<file path="config.mk">
export PLATFORM = ihp-sg13g2
export DESIGN_NAME = stopwatch_ctrl_flat
export DESIGN_NICKNAME = d
export VERILOG_FILES = /design/src/rtl/stopwatch_pkg.sv /design/src/rtl/stopwatch_ctrl_if.sv /design/src/rtl/tick_prescaler.sv /design/src/rtl/stopwatch_ctrl.sv /design/src/flat_wrapper.sv
export SDC_FILE = /design/constraint.sdc
export NUM_CORES = 1
export LEC_CHECK = 0
export ABC_AREA = 1
export BUFFER_PORTS_ARGS = -buffer_cell sg13g2_buf_4
export CAP_MARGIN = 15
export CORE_MARGIN = 30
export CORE_UTILIZATION = 50
export DETAILED_ROUTE_END_ITERATION = 16
export MAX_ROUTING_LAYER = Metal4
export PLACE_DENSITY_LB_ADDON = 0.1
export SLEW_MARGIN = 20
export SYNTH_ARGS = -nofsm -noshare
export SYNTH_HDL_FRONTEND = slang
export SYNTH_SLANG_ARGS = --single-unit
</file>
<file path="constraint.sdc">
create_clock -name clk -period 1.5 [get_ports clk]
set_input_delay 0.075 -clock clk [delete_from_list [all_inputs] [get_ports clk]]
set_output_delay 0.075 -clock clk [all_outputs]
set_load 0.02 [all_outputs]
</file>
<file path="src/rtl/stopwatch_pkg.sv">
// rtl/stopwatch_pkg.sv - shared types and sizing helpers for the stopwatch controller
//
// Purpose : FSM state encoding plus divider/width helpers used by
//           stopwatch_ctrl and tick_prescaler.
// Ports   : none (package)
package stopwatch_pkg;

  typedef enum logic [1:0] {
    IDLE  = 2'd0,
    RUN   = 2'd1,
    PAUSE = 2'd2,
    FULL  = 2'd3
  } sw_state_t;

  // Clock cycles per lowest-digit count; CLK_HZ must be an integer multiple
  // of TICK_HZ and the result at least 2.
  function automatic int sw_div(input int clk_hz, input int tick_hz);
    return clk_hz / tick_hz;
  endfunction

  // Prescaler counter width for a given divider.
  function automatic int sw_cnt_w(input int div);
    return (div < 2) ? 1 : $clog2(div);
  endfunction

endpackage

</file>
<file path="src/rtl/stopwatch_ctrl_if.sv">
// rtl/stopwatch_ctrl_if.sv - command/status bundle between buttons, controller and digit chain
//
// Purpose : groups the button pulses, chain status and chain control lines.
// Signals : start_stop, clear, lap  - one-cycle button pulses (to controller)
//           all_9                   - chain reads all 9s (to controller)
//           cnt_en, cnt_reset       - lowest-digit enable / chain sync reset (from controller)
//           running, full, disp_hold- status (from controller)
// Modports: master - environment side (buttons, digit chain, display)
//           slave  - stopwatch_ctrl side
interface stopwatch_ctrl_if;

  logic start_stop;
  logic clear;
  logic lap;
  logic all_9;
  logic cnt_en;
  logic cnt_reset;
  logic running;
  logic full;
  logic disp_hold;

  modport master (
    output start_stop, clear, lap, all_9,
    input  cnt_en, cnt_reset, running, full, disp_hold
  );

  modport slave (
    input  start_stop, clear, lap, all_9,
    output cnt_en, cnt_reset, running, full, disp_hold
  );

endinterface

</file>
<file path="src/rtl/tick_prescaler.sv">
// rtl/tick_prescaler.sv - mod-DIV counter producing the count tick
//
// Purpose : counts 0..DIV-1 while not held, wraps to 0, flags the last count.
// Params  : DIV - period in clk cycles (>= 2); CW - counter width
// Ports   : clk   in  system clock
//           reset in  synchronous active-high reset
//           clr   in  synchronous clear to 0 (wins over hold)
//           hold  in  freeze the count (keeps position mid-period)
//           tick  out high for the one cycle the count sits at DIV-1 and is not held
module tick_prescaler
  import stopwatch_pkg::*;
#(
  parameter int DIV = 10,
  parameter int CW  = sw_cnt_w(DIV)
) (
  input  logic clk,
  input  logic reset,
  input  logic clr,
  input  logic hold,
  output logic tick
);

  localparam logic [CW-1:0] LAST = CW'(DIV - 1);

  logic [CW-1:0] count;

  assign tick = !hold && (count == LAST);

  always_ff @(posedge clk) begin
    if (reset || clr) begin
      count <= '0;
    end else if (!hold) begin
      count <= (count == LAST) ? '0 : count + CW'(1);
    end
  end

endmodule

</file>
<file path="src/rtl/stopwatch_ctrl.sv">
// rtl/stopwatch_ctrl.sv - start/pause/clear sequencer for a cascaded BCD stopwatch chain
//
// Purpose : derives the count tick from clk, gates it with the IDLE/RUN/PAUSE/FULL
//           FSM, drives the chain's lowest-digit enable and sync reset, and stops
//           at all-9s instead of wrapping.
// Params  : CLK_HZ  - system clock frequency
//           TICK_HZ - lowest-digit count rate (CLK_HZ/TICK_HZ integer, >= 2)
// Ports   : clk   in  system clock
//           reset in  synchronous active-high reset
//           sw    slave modport of stopwatch_ctrl_if (buttons, all_9 in;
//                 cnt_en, cnt_reset, running, full, disp_hold out - all registered)
// Config  : STOPWATCH_LAP_EN - when defined, lap toggles disp_hold in RUN/PAUSE;
//           otherwise lap is ignored and disp_hold is tied to 0.
module stopwatch_ctrl
  import stopwatch_pkg::*;
#(
  parameter int CLK_HZ  = 50_000_000,
  parameter int TICK_HZ = 100
) (
  input  logic             clk,
  input  logic             reset,
  stopwatch_ctrl_if.slave  sw
);

  localparam int DIV = sw_div(CLK_HZ, TICK_HZ);
  localparam int CW  = sw_cnt_w(DIV);

  sw_state_t state;
  logic      tick;
  logic      cnt_en_q;
  logic      cnt_reset_q;
  logic      running_q;
  logic      full_q;
  logic      disp_hold_q;

  // Prescaler only advances in RUN; PAUSE and FULL freeze it mid-period.
  // It is held at 0 throughout IDLE so a fresh start always runs a full period.
  tick_prescaler #(
    .DIV (DIV),
    .CW  (CW)
  ) u_prescaler (
    .clk   (clk),
    .reset (reset),
    .clr   (sw.clear || (state == IDLE)),
    .hold  (state != RUN),
    .tick  (tick)
  );

  always_ff @(posedge clk) begin
    if (reset) begin
      state       <= IDLE;
      cnt_en_q    <= 1'b0;
      // Held through reset and for the first cycle after it, zeroing the chain.
      cnt_reset_q <= 1'b1;
      running_q   <= 1'b0;
      full_q      <= 1'b0;
      disp_hold_q <= 1'b0;
    end else begin
      cnt_en_q    <= 1'b0;
      cnt_reset_q <= 1'b0;
      if (sw.clear) begin
        state       <= IDLE;
        cnt_reset_q <= 1'b1;
        running_q   <= 1'b0;
        full_q      <= 1'b0;
        disp_hold_q <= 1'b0;
      end else begin
        case (state)
          IDLE: begin
            if (sw.start_stop) begin
              state     <= RUN;
              running_q <= 1'b1;
            end
          end
          RUN: begin
            // A pause wins over a coincident tick; that count is dropped.
            if (sw.start_stop) begin
              state     <= PAUSE;
              running_q <= 1'b0;
            end else if (tick) begin
              if (sw.all_9) begin
                state     <= FULL;
                running_q <= 1'b0;
                full_q    <= 1'b1;
              end else begin
                cnt_en_q <= 1'b1;
              end
            end
          end
          PAUSE: begin
            if (sw.start_stop) begin
              state     <= RUN;
              running_q <= 1'b1;
            end
          end
          FULL: begin
            // Saturated: only clear leaves this state.
          end
          default: begin
            state     <= IDLE;
            running_q <= 1'b0;
            full_q    <= 1'b0;
          end
        endcase
`ifdef STOPWATCH_LAP_EN
        if (sw.lap && ((state == RUN) || (state == PAUSE))) begin
          disp_hold_q <= !disp_hold_q;
        end
`endif
      end
    end
  end

`ifndef STOPWATCH_LAP_EN
  logic unused_lap;
  assign unused_lap = sw.lap;
`endif

  assign sw.cnt_en    = cnt_en_q;
  assign sw.cnt_reset = cnt_reset_q;
  assign sw.running   = running_q;
  assign sw.full      = full_q;
`ifdef STOPWATCH_LAP_EN
  assign sw.disp_hold = disp_hold_q;
`else
  assign sw.disp_hold = 1'b0;
`endif

endmodule

</file>
<file path="src/flat_wrapper.sv">
// flat-port wrapper written by rule: the top's interface ports become plain ports
module stopwatch_ctrl_flat import stopwatch_pkg::*;
#(
  parameter int CLK_HZ  = 50_000_000,
  parameter int TICK_HZ = 100
)
  (clk, reset, sw_start_stop, sw_clear, sw_lap, sw_all_9, sw_cnt_en, sw_cnt_reset, sw_running, sw_full, sw_disp_hold);
  stopwatch_ctrl_if sw_i ();
  input  logic clk;
  input  logic reset;
  input wire logic [$bits(sw_i.start_stop)-1:0] sw_start_stop;
  input wire logic [$bits(sw_i.clear)-1:0] sw_clear;
  input wire logic [$bits(sw_i.lap)-1:0] sw_lap;
  input wire logic [$bits(sw_i.all_9)-1:0] sw_all_9;
  output wire logic [$bits(sw_i.cnt_en)-1:0] sw_cnt_en;
  output wire logic [$bits(sw_i.cnt_reset)-1:0] sw_cnt_reset;
  output wire logic [$bits(sw_i.running)-1:0] sw_running;
  output wire logic [$bits(sw_i.full)-1:0] sw_full;
  output wire logic [$bits(sw_i.disp_hold)-1:0] sw_disp_hold;
  assign sw_i.start_stop = sw_start_stop;
  assign sw_i.clear = sw_clear;
  assign sw_i.lap = sw_lap;
  assign sw_i.all_9 = sw_all_9;
  assign sw_cnt_en = sw_i.cnt_en;
  assign sw_cnt_reset = sw_i.cnt_reset;
  assign sw_running = sw_i.running;
  assign sw_full = sw_i.full;
  assign sw_disp_hold = sw_i.disp_hold;
  stopwatch_ctrl #(.CLK_HZ(CLK_HZ), .TICK_HZ(TICK_HZ)) u_core (.clk(clk), .reset(reset), .sw(sw_i));
endmodule
</file>
<file path="ihp-sg13g2_excerpts/config.mk">
# Some lines of ihp-sg13g2/config.mk
# The design's config.mk overrides what is set with ?=.
export DONT_USE_CELLS += \
sg13g2_lgcp_1 \
sg13g2_sighold \
sg13g2_slgcp_1 \
sg13g2_dfrbp_2
export IO_PLACER_V ?= Metal2
export IO_PLACER_H ?= Metal3
export MIN_ROUTING_LAYER    ?= Metal2
export MAX_ROUTING_LAYER    ?= Metal5
</file>
<file path="ihp-sg13g2_excerpts/tech.lef">
# Some lines of ihp-sg13g2/lef/sg13g2_tech.lef
LAYER Metal2
  TYPE ROUTING ;
  DIRECTION VERTICAL ;
  PITCH 0.48 ;
  WIDTH 0.20 ;
END Metal2
LAYER Metal3
  TYPE ROUTING ;
  DIRECTION HORIZONTAL ;
  PITCH 0.42 ;
  WIDTH 0.20 ;
END Metal3
LAYER Metal4
  TYPE ROUTING ;
  DIRECTION VERTICAL ;
  PITCH 0.48 ;
  WIDTH 0.20 ;
END Metal4
LAYER Metal5
  TYPE ROUTING ;
  DIRECTION HORIZONTAL ;
  PITCH 0.42 ;
  WIDTH 0.20 ;
END Metal5
# Some lines of ihp-sg13g2/lef/sg13g2_stdcell.lef
SITE CoreSite
  CLASS CORE ;
  SIZE 0.48 BY 3.78 ;
END CoreSite
</file>
<file path="ihp-sg13g2_excerpts/setRC.tcl">
# Some lines of ihp-sg13g2/setRC.tcl
# kohm/um and pF/um, for estimates until the routed wires are extracted.
set_layer_rc -layer Metal2 -resistance 2.53519E-03 -capacitance 1.69121E-04
set_layer_rc -layer Metal3 -resistance 1.54329E-03 -capacitance 1.82832E-04
set_layer_rc -layer Metal4 -resistance 6.31424E-04 -capacitance 1.66454E-04
set_layer_rc -layer Metal5 -resistance 6.84051E-04 -capacitance 8.57431E-05
set_wire_rc -signal -resistance 2.07259E-03 -capacitance 1.73072E-04
set_wire_rc -clock -resistance 2.48603E-03 -capacitance 1.44812E-04
</file>
<file path="ihp-sg13g2_excerpts/cells.lib">
/* An excerpt, not the whole library; the values are those that the flow read. It holds, for a
   selection of cell families, the type with the most instances after synthesis of the first run.
   Some cells of the worst setup path after synthesis of the first run are included. Delay tables
   are given for some arcs of that path, cut to the rows and columns near its slews and loads. Other
   cells, attributes and tables are omitted. */
/* ihp-sg13g2/lib/sg13g2_stdcell_typ_1p20V_25C.lib */
library (sg13g2_stdcell_typ_1p20V_25C) {
  delay_model : table_lookup;
  capacitive_load_unit (1,pf);
  leakage_power_unit : "1pW";
  time_unit : "1ns";
  voltage_unit : "1V";
  nom_temperature : 25;
  nom_voltage : 1.2;
  operating_conditions (sg13g2_stdcell_typ_1p20V_25C) {
    process : 1;
    temperature : 25;
    voltage : 1.2;
  }
  lu_table_template (TIMING_DELAY_7x7ds1) {
    variable_1 : input_net_transition;
    variable_2 : total_output_net_capacitance;
  }
  cell (sg13g2_dfrbpq_1) {
    area : 48.9888;
    cell_leakage_power : 510.516;
    pin (Q) {
      direction : "output";
      function : "IQ";
      timing () {
        related_pin : "CLK";
        timing_sense : non_unate;
        timing_type : rising_edge;
        cell_rise (TIMING_DELAY_7x7ds1) {
          index_1 ("0.0186, 0.0966");
          index_2 ("0.001, 0.0234, 0.039");
          values ( \
            "0.156312, 0.221556, 0.264872", \
            "0.193883, 0.259702, 0.303134" \
          );
        }
      }
    }
    pin (CLK) {
      direction : "input";
      capacitance : 0.00276968;
      rise_capacitance : 0.00296935;
      fall_capacitance : 0.00253673;
    }
    pin (D) {
      direction : "input";
      capacitance : 0.00141962;
      rise_capacitance : 0.00140953;
      fall_capacitance : 0.00142972;
    }
    pin (RESET_B) {
      direction : "input";
      capacitance : 0.00508666;
      rise_capacitance : 0.00509659;
      fall_capacitance : 0.00507838;
    }
    ff (IQ,IQN) {
      clear : "RESET_B'";
      clocked_on : "CLK";
      next_state : "D";
    }
  }
  cell (sg13g2_inv_1) {
    area : 5.4432;
    cell_leakage_power : 63.0032;
    pin (Y) {
      direction : "output";
      function : "!(A)";
    }
    pin (A) {
      direction : "input";
      capacitance : 0.00286745;
      rise_capacitance : 0.0029192;
      fall_capacitance : 0.00281571;
    }
  }
  cell (sg13g2_nand3_1) {
    area : 9.072;
    pin (Y) {
      direction : "output";
      function : "!(A*B*C)";
      timing () {
        related_pin : "A";
        timing_sense : negative_unate;
        timing_type : combinational;
        cell_fall (TIMING_DELAY_7x7ds1) {
          index_1 ("0.0966, 0.174");
          index_2 ("0.001, 0.0234");
          values ( \
            "0.0694206, 0.217081", \
            "0.0856332, 0.252329" \
          );
        }
      }
    }
    pin (A) {
      direction : "input";
      capacitance : 0.00287977;
      rise_capacitance : 0.00291574;
      fall_capacitance : 0.0028438;
    }
    pin (B) {
      direction : "input";
      capacitance : 0.00300949;
      rise_capacitance : 0.00311491;
      fall_capacitance : 0.00290407;
    }
    pin (C) {
      direction : "input";
      capacitance : 0.00297917;
      rise_capacitance : 0.00310025;
      fall_capacitance : 0.00285809;
    }
  }
  cell (sg13g2_nand4_1) {
    area : 10.8864;
    pin (Y) {
      direction : "output";
      function : "!(A*B*C*D)";
      timing () {
        related_pin : "B";
        timing_sense : negative_unate;
        timing_type : combinational;
        cell_fall (TIMING_DELAY_7x7ds1) {
          index_1 ("0.0186, 0.0966");
          index_2 ("0.001, 0.0234");
          values ( \
            "0.0712232, 0.249198", \
            "0.0971045, 0.281225" \
          );
        }
      }
    }
    pin (A) {
      direction : "input";
      capacitance : 0.00287103;
      rise_capacitance : 0.00290247;
      fall_capacitance : 0.00283958;
    }
    pin (B) {
      direction : "input";
      capacitance : 0.00301034;
      rise_capacitance : 0.00310698;
      fall_capacitance : 0.00291369;
    }
    pin (C) {
      direction : "input";
      capacitance : 0.00302907;
      rise_capacitance : 0.00313842;
      fall_capacitance : 0.00291972;
    }
    pin (D) {
      direction : "input";
      capacitance : 0.00299934;
      rise_capacitance : 0.00312127;
      fall_capacitance : 0.00287742;
    }
  }
  cell (sg13g2_nor2_1) {
    area : 7.2576;
    cell_leakage_power : 82.9235;
    pin (Y) {
      direction : "output";
      function : "!(A+B)";
    }
    pin (A) {
      direction : "input";
      capacitance : 0.00304068;
      rise_capacitance : 0.00301218;
      fall_capacitance : 0.00306918;
    }
    pin (B) {
      direction : "input";
      capacitance : 0.00291906;
      rise_capacitance : 0.00299277;
      fall_capacitance : 0.00284534;
    }
  }
  cell (sg13g2_nor2b_2) {
    area : 12.7008;
    pin (Y) {
      direction : "output";
      function : "!(A+!B_N)";
      timing () {
        related_pin : "B_N";
        timing_sense : positive_unate;
        timing_type : combinational;
        cell_rise (TIMING_DELAY_7x7ds1) {
          index_1 ("0.0186, 0.0966, 0.174");
          index_2 ("0.001, 0.0468");
          values ( \
            "0.0785573, 0.213982", \
            "0.116584, 0.252127", \
            "0.14183, 0.278166" \
          );
        }
      }
    }
    pin (A) {
      direction : "input";
      capacitance : 0.00567165;
      rise_capacitance : 0.00582798;
      fall_capacitance : 0.00551533;
    }
    pin (B_N) {
      direction : "input";
      capacitance : 0.00268047;
      rise_capacitance : 0.00272502;
      fall_capacitance : 0.00263592;
    }
  }
}
</file>
[Use of the excerpt's cells after synthesis of the first run]
Cells by type
  inv_1: count 32, area of all instances 174.2 um^2
  dfrbpq_1: count 25, area of all instances 1224.7 um^2
  nor2_1: count 25, area of all instances 181.4 um^2
  nand3_1: count 8, area of all instances 72.6 um^2
  nand4_1: count 6, area of all instances 65.3 um^2
  nor2b_2: count 1, area of all instances 12.7 um^2
  other types (15): count 63, area of all instances 575.2 um^2
  all cells: count 160, area of all instances 2306.1 um^2

[Worst setup path after synthesis of the first run, arc by arc]
OpenSTA, ideal clock, no wires.
Launch
  path type: reg-to-reg
  clock arrival at the launching flip-flop: 0.0000 ns
Arc by arc
  dfrbpq_1: pins CLK->Q, edges rise->rise, slew at the input 0.0000 ns, fanout 5, output load 0.0184 pF, arc delay 0.1980 ns, arrival at the output 0.1980 ns
  nand2_2: pins B->Y, edges rise->fall, slew at the input 0.0841 ns, fanout 8, output load 0.0258 pF, arc delay 0.1135 ns, arrival at the output 0.3115 ns
  nor2_2: pins B->Y, edges fall->rise, slew at the input 0.0912 ns, fanout 2, output load 0.0060 pF, arc delay 0.0683 ns, arrival at the output 0.3798 ns
  nand4_1: pins B->Y, edges rise->fall, slew at the input 0.0558 ns, fanout 2, output load 0.0082 pF, arc delay 0.1418 ns, arrival at the output 0.5216 ns
  nor3_2: pins C->Y, edges fall->rise, slew at the input 0.1307 ns, fanout 6, output load 0.0176 pF, arc delay 0.1557 ns, arrival at the output 0.6773 ns
  nand3_1: pins A->Y, edges rise->fall, slew at the input 0.1570 ns, fanout 2, output load 0.0084 pF, arc delay 0.1355 ns, arrival at the output 0.8129 ns
  nand2b_2: pins B->Y, edges fall->rise, slew at the input 0.1127 ns, fanout 1, output load 0.0027 pF, arc delay 0.0441 ns, arrival at the output 0.8570 ns
  nor2b_2: pins B_N->Y, edges rise->rise, slew at the input 0.0342 ns, fanout 1, output load 0.0014 pF, arc delay 0.0874 ns, arrival at the output 0.9444 ns
At the end point
  data arrival time: 0.9444 ns
  required time: 1.3804 ns
  slack: 0.4361 ns

==> results of run 1 <==
## power by group through the flow
stage,registers (mW),logic [mW],clock network (mW)
5_1_grt,0.894,0.0391,0.237
3_3_place_gp,0.915,0.0324,0
3_5_place_dp,0.915,0.0328,0
6_report,0.896,0.0338,0.210
2_1_floorplan,0.916,0.0191,0
4_1_cts,0.896,0.0329,0.218
## synthesized netlist by cell type, drive strengths merged
library cell / instances / area, µm²
nor3: 18 / 178
tiehi: 1 / 7.26
nand3: 8 / 72.6
nor2b: 3 / 30.8
nand2: 18 / 134
inv: 33 / 185
a21oi: 9 / 81.6
nor4: 2 / 21.8
o21ai: 2 / 18.1
nand4: 6 / 65.3
a221oi: 1 / 14.5
nor2: 30 / 236
buf: 2 / 14.5
tielo: 1 / 7.26
nand2b: 1 / 14.5
dfrbpq: 25 / 1220
## routing by layer
layer | up-vias | part of all wire | GRT usage
Metal4 | 0 | 0.038 | 0
Metal2 | 446 | 0.54 | 0.0832
Metal3 | 32 | 0.43 | 0.0491
Metal1 | 580 | - | -
Metal5 | - | 0 | -
## worst register-to-register path: stages, from the launching register on
cell and delay, ns:
sg13g2_dfrbpq_1 0.21, sg13g2_nand3_1 0.10, sg13g2_nor2_2 0.09, sg13g2_nand4_1 0.15, sg13g2_nor3_2 0.21, sg13g2_nand3_1 0.16, sg13g2_nand2b_2 0.05, sg13g2_nor2b_2 0.09
## state kept, by name, summed over array words and instances, names as in the netlist
| name | flops |
|---|---|
| u_core.sw.cnt_en | 1 |
| u_core.sw.running | 1 |
| u_core.state | 2 |
| u_core.u_prescaler.count | 19 |
| u_core.sw.cnt_reset | 1 |
| u_core.sw.full | 1 |
## cell type report
class                      instances  area [µm²]
fill                             233        1660
clock buffer                       5        45.4
inverter                          33         185
sequential                        25        1220
clock inverter                     3        16.3
tie                               26         189
timing repair buffer              10         131
multi-input combinational         98         867
## how the worst max path moves through the flow
stage	from	endpoint	slack [ns]
floorplan	u_core.state[0]	u_core.u_prescaler.count[18]	0.44
global placement	reset	u_core.u_prescaler.count[8]	0.34
detailed placement	reset	u_core.u_prescaler.count[8]	0.32
CTS	u_core.u_prescaler.count[3]	u_core.u_prescaler.count[18]	0.30
global route	u_core.u_prescaler.count[0]	u_core.u_prescaler.count[12]	0.17
finish	u_core.u_prescaler.count[3]	u_core.u_prescaler.count[18]	0.31
## kinds of logic after synthesis
family                 share of synthesized area
AOI/OAI and AO/OA                         0.0496
buffers and inverters                     0.0865
other                                    0.00629
and+or+nand+nor                            0.327
DFF                                        0.531
==> results.md, run 1 <==
- Outcome: finished clean
- Antenna diode count: 0
- Slew at the pin closest to its max-slew limit: 0.218 ns
- Slew Viols, Final: 0
- Gr ovfl total: 0
- Largest clock skew in the final design: ~0.0074 ns
- H-tree levels: 2
- Number of detailed-route iterations in the first pass: 4
- Global-route usage over all layers: 0.0445
- Pin count of the biggest net entering global routing: 8
- Port Buffers: 8
- Pins over their fanout limit: 0
- Number of global-route vias before repair: roughly 1.1k
- Count of unique library cells instantiated by Yosys: 21
- Class of the tightest hold or removal check: input pin to register
- Stage delay of the slowest cell on the critical path: 0.21 ns
- Total DRC errors in the routed layout: 0
- Floorplan die width: between 100 and 150 µm
- Number of well taps: 0
- Via density per instance: 5.29
- Unrepaired setup endpoints after global routing: no
- Count of buffer and inverter cells on the critical path: 0
- Cell count after placement: between 150 and 200
- Power per unit of standard cell area: 429 nW/µm²
- Origin of the worst min-delay path: sw_all_9
- Number of buffers inserted by hold repair at cts: 0
- Worst hold stages: 3
- Sw power: 0.161 mW
- Mean instance size in the synthesized netlist: about 14 µm²
- Cell at the slowest stage of the critical path: sg13g2_dfrbpq_1
- Path type of the worst setup path: register to register
- DIE AREA: 16400 µm²
- Total vias in the final route: about 1.1k
- Power, Total: 1.14 mW
- Sort of element at the start of the critical path: register
- TritonCTS clock tree: built
- Share of the core filled with cells: 0.616
- Total setup violations reported at the end of the flow: 0
- Area growth from synthesis to final layout: 15.3%
- Element type at the critical path end: register
- Depth of the most critical reg-to-reg path: 7
- Hold slack: 0.0616 ns
- Clock tree root driver cell: sg13g2_buf_2
- Crit path max-delay family: simple AND/OR/NAND/NOR gates
- Maximum resistive drop on vdd: 3.80 mV
- Final estimated routing congestion in global placement: ~0.57
- Clock slew at the register clock pins of the worst setup and hold paths: 0.08 ns
- Final wirelength: 3.50 mm
- Violation count after the first detailed-route iteration: 23
- CP arrival: 1.28 ns
- Effective utilization at floorplan: 0.534
- Max clock buf depth: 2
- Setup slack of the critical path after layout: approximately 0.31 ns
- Core ar.: about 4300 µm²
- Chip Height: around 130 µm
- Setup Total Neg Slack: 0 ns
- Synth Warn #: 1
- Total Nets Final: 205
- Part of the total power dissipated in combinational logic: 0.030
- Max-capacitance violation count: 0
- Seq/Total Area, Yosys: 0.531
- Gate count after technology mapping: 160
- Internal power consumption: 0.979 mW
- Hold Path Sink: u_core.sw.full
- Ordered list of cells on the worst path: nand3_1, nor2_2, nand4_1, nor3_2, nand3_1, nand2b_2, nor2b_2
- FMAX: between 800 and 900 MHz
- Final hold violations: 0
- Period minus WS final: between 1 and 1.5 ns
- Wire length on Metal4: 132 µm
- Final clock period utilization by the worst path: 0.796
- Routed wire length on Metal3: 1.50 mm
- Post-CTS setup-driven buffer insertion count: 0
- Highest fanout seen on the critical path: 6
- Total number of cells along the worst setup path: 7
- Number of resized instances in the post-cts repair step: 0
- Setup slack at placement: approximately 0.32 ns
- Required time of the critical path: 1.59 ns
- Most common cell after layout, fill and taps aside: sg13g2_inv_1
- Cell area after synthesis: 2310 µm²
- Clock share of power: 0.184
- Leading cell types in the layout, fill and taps excluded: sg13g2_inv_1 (35), sg13g2_nor2_1 (25), sg13g2_dfrbpq_1 (25), sg13g2_tiehi (25), sg13g2_nand2_1 (17)
- CTS Sinks: 25
- Number of top-level design ports: 11
- Setup slack on the worst flop-to-flop path: between 0.3 and 0.4 ns
- Detailed-routing wirelength on Metal2: 1.88 mm
- RR Endpoint: u_core.u_prescaler.count[18]
- Number of buffers created by CTS: 5
- First-pass GRT wire length: 5.89 mm
- Estimated wirelength of the detail-placed design: about 2.8 mm
- Post-route insts no fill: 200
- Post-layout instance area: 2660 µm²
- Most numerous cell on the critical path: sg13g2_nand3_1
- Sw Share: 0.142
- Row cnt: 17
- #FFs+latches synth: 25
- Fraction of layout instances using a drive strength above 1: 0.120
- Post-detailed-route wirelength per cell: roughly 18 µm
- DP Area: 2600 µm²
- Clock latency at the later pin of the worst-skew pair: 0.21 ns
- Antenna-violating nets left: 0
- Reg2reg start: u_core.u_prescaler.count[3]
- Static leakage: 111 nW
- Worst slew margin relative to its limit: 0.913
- Initial antenna violation count: 0
- Sequential power share: 0.786
(Power assumes the default switching activity.)
==> inputs of run 2 (changes only) <==
clock period = 1.1 ns   (was 1.5 ns; I/O delays follow)
==> run 2 against run 1 <==
Against the previous run:
- the flow now finishes with violations (setup timing)
- cell count up 14%
- worst setup slack worse by 0.35 ns
- non-clock buffer count up 27
- final area up 9.6%
- power up 37%
- clock skew up 0.0035 ns
- critical path depth up 4
- sequential share of layout area down 3.8 points
- largest power group unchanged
- sequential power up 36%
==> results.md, run 2 (synthesized netlist as in run 1, its figures left out) <==
- Effective utilization at floorplan: 0.534
- Cell at the slowest stage of the critical path: sg13g2_dfrbpq_1
- Largest registers in the final layout: u_core.u_prescaler.count x19, u_core.state x2
- Floorplan die width: 128 µm
- Metal2 track demand over resource: 0.0832
- Setup slack on the worst flop-to-flop path: -0.05 ns
- Clock slew at the register clock pins of the worst setup and hold paths: 0.07 ns
- Path type of the worst setup path: register to register
- Power per unit of standard cell area: 536 nW/µm²
- Global-route usage over all layers: 0.0455
- Max clock buf depth: 2
- TritonCTS clock tree: built
- Most flops, register: u_core.u_prescaler.count
- Antenna-violating nets left: 0
- Outcome: finished, violations left
- Metal3 Resource Use GR: 0.0495
- H-tree levels: 2
- Maximum resistive drop on vdd: around 3.6 mV
- Clock latency at the later pin of the worst-skew pair: ~0.21 ns
- Post-detailed-route wirelength per cell: 16.9 µm
- Antenna diode count: 0
- Highest-utilization routing layer at the global route stage: Metal2
- Most numerous cell on the critical path: sg13g2_nor2_2
- Crit path max-delay family: simple AND/OR/NAND/NOR gates
- Number of global-route vias before repair: 1115
- Port Buffers: 8
- CP arrival: 1.24 ns
- FMAX: 872 MHz
- Count of buffer and inverter cells on the critical path: 2
- Largest clock skew in the final design: 0.0109 ns
- Total DRC errors in the routed layout: 0
- DIE AREA: ~16000 µm²
- Initial antenna violation count: 0
- Total vias in the final route: 1147
- Class of the tightest hold or removal check: input pin to register
- Violation count after the first detailed-route iteration: 35
- GR Metal4 Demand/Resource: 0.00256
- Highest fanout seen on the critical path: 3
- Sort of element at the start of the critical path: register
- Number of detailed-route iterations in the first pass: 4
- Worst slew margin relative to its limit: 0.935
- Hold slack: 0.0261 ns
- Pins over their fanout limit: 0
- Pin count of the biggest net entering global routing: 8
- Element type at the critical path end: register
- Ordered list of cells on the worst path: nand3_1, nor2_2, buf_1, inv_2, nor2_2, nand2_2, nor2_2, nand3_1, nor2_2, nor2_1, nor2_1
- Number of top-level design ports: 11
- Setup slack of the critical path after layout: -0.0469 ns
- Required time of the critical path: 1.19 ns
- Period minus WS final: 1.15 ns
- Core ar.: 4320 µm²
- Row cnt: 17
- Area growth from synthesis to final layout: 26.4%
- Final estimated routing congestion in global placement: 0.566
- Final clock period utilization by the worst path: 1.04
- Chip Height: about 130 µm
- Static leakage: just under 100 nW
- Setup Total Neg Slack: -0.150 ns
- Leading cell types in the layout, fill and taps excluded: sg13g2_inv_1 (31), sg13g2_buf_1 (25), sg13g2_tiehi (25)
- Estimated wirelength of the detail-placed design: 2.91 mm
- Most common cell after layout, fill and taps aside: sg13g2_inv_1
- Fraction of layout instances using a drive strength above 1: 0.189
- Final wirelength: between 3 and 4 mm
- Slew at the pin closest to its max-slew limit: 0.162 ns
- Number of well taps: 0
- Clock tree root driver cell: sg13g2_buf_2
- First-pass GRT wire length: 5.99 mm
- Slew Viols, Final: 0
- Gr ovfl total: 0
- CTS Sinks: 25
- Number of buffers created by CTS: 5
- Stage delay of the slowest cell on the critical path: ~0.2 ns
- Total Nets Final: 232
- Violated checks: setup timing
- Unrepaired setup endpoints after global routing: yes
- Final hold violations: 0
- Via density per instance: around 5.1
- Max-capacitance violation count: 0
- Total setup violations reported at the end of the flow: 6
- Number of flip-flops under the largest register name: 19
## run 2: cell types whose count changed in the layout (fill, tap and decap cells not counted), sizes merged
cell,previous run,this run
buf,15,42
## run 2: path summary, 6_finish.rpt
| check | start | end | cells after the start |
|---|---|---|---|
| worst max-delay path | u_core.u_prescaler.count[2] | u_core.u_prescaler.count[12] | 11 |
| worst min-delay path | sw_all_9 | u_core.sw.full | 3 |
| worst max register to register | u_core.u_prescaler.count[2] | u_core.u_prescaler.count[12] | 11 |
| worst min register to register | u_core.sw.running | u_core.sw.running | 2 |
## run 2: worst min-delay path, stage by stage
cell and delay, ns:
sg13g2_buf_4 0.06, sg13g2_nand3_1 0.04, sg13g2_a21oi_1 0.05
## run 2: area by class of cell
class                   instances  area (µm²)
multi-input cells              98         905
tie cells                      26         189
clock inverters                 3        16.3
flip-flops and latches         25        1230
inverters                      33         192
repair buffers                 37         334
fillers                       226        1400
clock buffers                   5        45.4
## run 2: metrics by stage
stage	cells	worst slack (ns)	instance area [µm²]	power, mW	utilization
floorplan	184	0.0361	2480	1.28	-
global route	227	-0.127	2910	1.61	0.675
finish	227	-0.0469	2910	1.56	0.675
CTS	218	-0.0392	2800	1.57	0.648
global placement	207	0.0150	2710	1.29	0.627
detailed placement	207	-0.0218	2710	1.30	0.627
## run 2: power breakdown
| group | switching, mW | internal (mW) | total, mW |
|---|---|---|---|
| registers | 0.00188 | 1.22 | 1.22 |
| logic | 0.0329 | 0.0180 | 0.0509 |
| clock network | 0.189 | 0.0995 | 0.288 |
| total | 0.224 | 1.34 | 1.56 |
## run 2: layer usage
metal / part of all wire / wire length (µm)
Metal3: 0.40 / 1540
Metal2: 0.56 / 2140
Metal4: 0.042 / 161
Metal5: 0 / 0
## run 2: timing repair
item | in CTS | in global routing
hold buffers | 0 | 0
setup buffers | 3 | 10
setup endpoints to repair | 6 | 18
resized for setup | 2 | 16
pin swaps | 1 | 14
==> inputs of run 3 (changes only) <==
CORE_MARGIN = 22   (was 30)
GPL_TIMING_DRIVEN = 0   (was unset)
==> run 3 against run 2 <==
Against the previous run:
- the flow still finishes with violations (setup timing)
- sequential power barely moved
- critical endpoint is now u_core.sw.running
- global-route usage rose by 2.2 points
- worst setup slack got worse by 0.031 ns
- clock skew fell by 0.0015 ns
- largest power group unchanged
- power rose by 0.17%
- via count rose by 8.1%
- hold slack improved by 0.031 ns
- die area fell by 23%
- core utilization rose by 0.69 points
- clock power barely moved
- largest cell class unchanged
- sequential share of layout area fell by 0.72 points
==> results.md, run 3 (synthesized netlist as in run 1, its figures left out) <==
- Final clock period utilization by the worst path: 1.07
- Core ar.: approximately 4300 µm²
- Gr ovfl total: 0
- Pin count of the biggest net entering global routing: 9
- Period minus WS final: between 1 and 1.5 ns
- First-pass GRT wire length: roughly 6.7 mm
- Element type at the critical path end: register
- Internal power consumption: between 1 and 1.5 mW
- Post-detailed-route wirelength per cell: 18.6 µm
- Antenna-violating nets left: 0
- Port Buffers: 8
- Setup slack at placement: -0.174 ns
- Total vias in the final route: approximately 1.2k
- Setup slack of the critical path after layout: -0.0775 ns
- Slew at the pin closest to its max-slew limit: 0.161 ns
- Leading cell types in the layout, fill and taps excluded: sg13g2_inv_1 (31), sg13g2_tiehi (25), sg13g2_buf_1 (23)
- Wire length on Metal4: between 400 and 500 µm
- Number of global-route vias before repair: 1210
- Power per unit of standard cell area: 528 nW/µm²
- Number of well taps: 0
- Static leakage: 97.7 nW
- Estimated wirelength of the detail-placed design: roughly 2.9 mm
- Worst slew margin relative to its limit: 0.936
- Number of top-level design ports: 11
- Required time of the critical path: 1.18 ns
- Unrepaired setup endpoints after global routing: yes
- Final wirelength: 4.21 mm
- Path type of the worst setup path: register to register
- Maximum resistive drop on vdd: 3.20 mV
- Origin of the worst min-delay path: sw_all_9
- Critical Path Source: u_core.u_prescaler.count[16]
- Footprint of the multi-input gates: 947 µm²
- Sw Share: 0.145
- Sequential power share: 0.782
- Total Nets Final: 231
- Violation count after the first detailed-route iteration: 92
- Row cnt: 17
- Final estimated routing congestion in global placement: between 0.6 and 0.7
- Number of buffers created by CTS: 5
- Clock latency at the later pin of the worst-skew pair: 0.20 ns
- Largest clock skew in the final design: 0.00944 ns
- Number of flip-flops under the largest register name: 19
- Sort of element at the start of the critical path: register
- Most flops, register: u_core.u_prescaler.count
- Antenna diode count: 0
- Final hold violations: 0
- Fraction of layout instances using a drive strength above 1: 0.235
- Ordered list of cells on the worst path: nand2_1, nor4_1, nand3_1, o21ai_1, buf_1, a21oi_2, nor2_2
- Via density per instance: approximately 5.5
- Class of the tightest hold or removal check: input pin to register
- CP arrival: ~1.3 ns
- Part of the total power dissipated in combinational logic: 0.034
- Clock slew at the register clock pins of the worst setup and hold paths: 0.07 ns
- Violated checks: setup timing
- Max clock buf depth: 2
- H-tree levels: 2
- Total DRC errors in the routed layout: 0
- Floorplan die width: 112 µm
- Area growth from synthesis to final layout: 28.6%
- Clock tree root driver cell: sg13g2_buf_2
- Effective utilization at floorplan: 0.530
- Detailed-routing wirelength on Metal2: ~2.2 mm
- Filler Cell Count: 217
- Largest registers in the final layout: u_core.u_prescaler.count x19, u_core.state x2
- Clock share of power: 0.184
- Global-route usage over all layers: 0.0674
- Reg2reg start: u_core.u_prescaler.count[16]
- Sw power: 0.227 mW
- TritonCTS clock tree: built
- Cell at the slowest stage of the critical path: sg13g2_dfrbpq_1
- Initial antenna violation count: 0
- Number of detailed-route iterations in the first pass: 4
- FMAX: 849 MHz
- Share of the core filled with cells: 0.682
- Chip Height: 112 µm
- Pins over their fanout limit: 0
- Outcome: finished, violations left
- Total setup violations reported at the end of the flow: 9
- Sequential cell area in the final layout: 1230 µm²
- Crit path max-delay family: simple AND/OR/NAND/NOR gates
- Highest fanout seen on the critical path: 4
- Most common cell after layout, fill and taps aside: sg13g2_inv_1
- Stage delay of the slowest cell on the critical path: 0.23 ns
- Max-capacitance violation count: 0
- CTS Sinks: 25
- DIE AREA: 12500 µm²
- Slew Viols, Final: 0
- Routed wire length on Metal3: 1.57 mm
- Count of buffer and inverter cells on the critical path: 1
==> run 3: worst paths after layout <==
kind / slack (ns) / end / depth (start not counted)
worst min-delay path: 0.06 / u_core.sw.full / 3
worst max register to register: -0.08 / u_core.sw.running / 7
worst max-delay path: -0.08 / u_core.sw.running / 7
worst min register to register: 0.30 / u_core.sw.running / 2
==> run 3: timing repair <==
action	CTS	global route
endpoints found under the setup margin	10	20
pin swaps	14	21
resized for setup	7	22
setup buffers	18	13
hold buffers	0	0
cloned	0	0
==> run 3: worst register-to-register path, stage by stage, from the launching register on <==
cell	delay, ns
sg13g2_dfrbpq_1	0.23
sg13g2_nand2_1	0.09
sg13g2_nor4_1	0.17
sg13g2_nand3_1	0.17
sg13g2_o21ai_1	0.18
sg13g2_buf_1	0.12
sg13g2_a21oi_2	0.06
sg13g2_nor2_2	0.05
==> run 3: per-stage QoR <==
| stage | cells | hold slack [ns] | area, µm² | total power [mW] | TNS, ns |
|---|---|---|---|---|---|
| 5_1_grt | 226 | 0.0445 | 2960 | 1.60 | -1.67 |
| 3_5_place_dp | 193 | 0.258 | 2600 | 1.29 | -0.859 |
| 6_report | 226 | 0.0569 | 2960 | 1.56 | -0.357 |
| 2_1_floorplan | 184 | 0.166 | 2480 | 1.28 | 0 |
| 3_3_place_gp | 192 | 0.255 | 2600 | 1.29 | -0.512 |
| 4_1_cts | 219 | 0.0346 | 2820 | 1.57 | -0.395 |
==> run 3: routing by layer <==
metal,vias up,GRT usage,part of all wire
Metal5,-,-,0
Metal4,0,0.00622,0.098
Metal3,78,0.0674,0.37
Metal2,532,0.129,0.53
Metal1,630,-,-
==> run 3: layout make-up <==
cell class / instances / share of cell area
plain buffers: 2 / 0.00490
clock buffers: 5 / 0.0153
clock inverters: 3 / 0.00551
inverters: 33 / 0.0649
multi-input cells: 98 / 0.319
flip-flops and latches: 25 / 0.416
tie cells: 26 / 0.0636
repair buffers: 34 / 0.111
==> run 3: power by group through the flow <==
| stage | clock [mW] | sequential [mW] | combinational (mW) |
|---|---|---|---|
| CTS | 0.299 | 1.22 | 0.0478 |
| global route | 0.325 | 1.22 | 0.0599 |
| finish | 0.288 | 1.22 | 0.0533 |
| detailed placement | 0 | 1.25 | 0.0457 |
| global placement | 0 | 1.25 | 0.0440 |
| floorplan | 0 | 1.25 | 0.0261 |
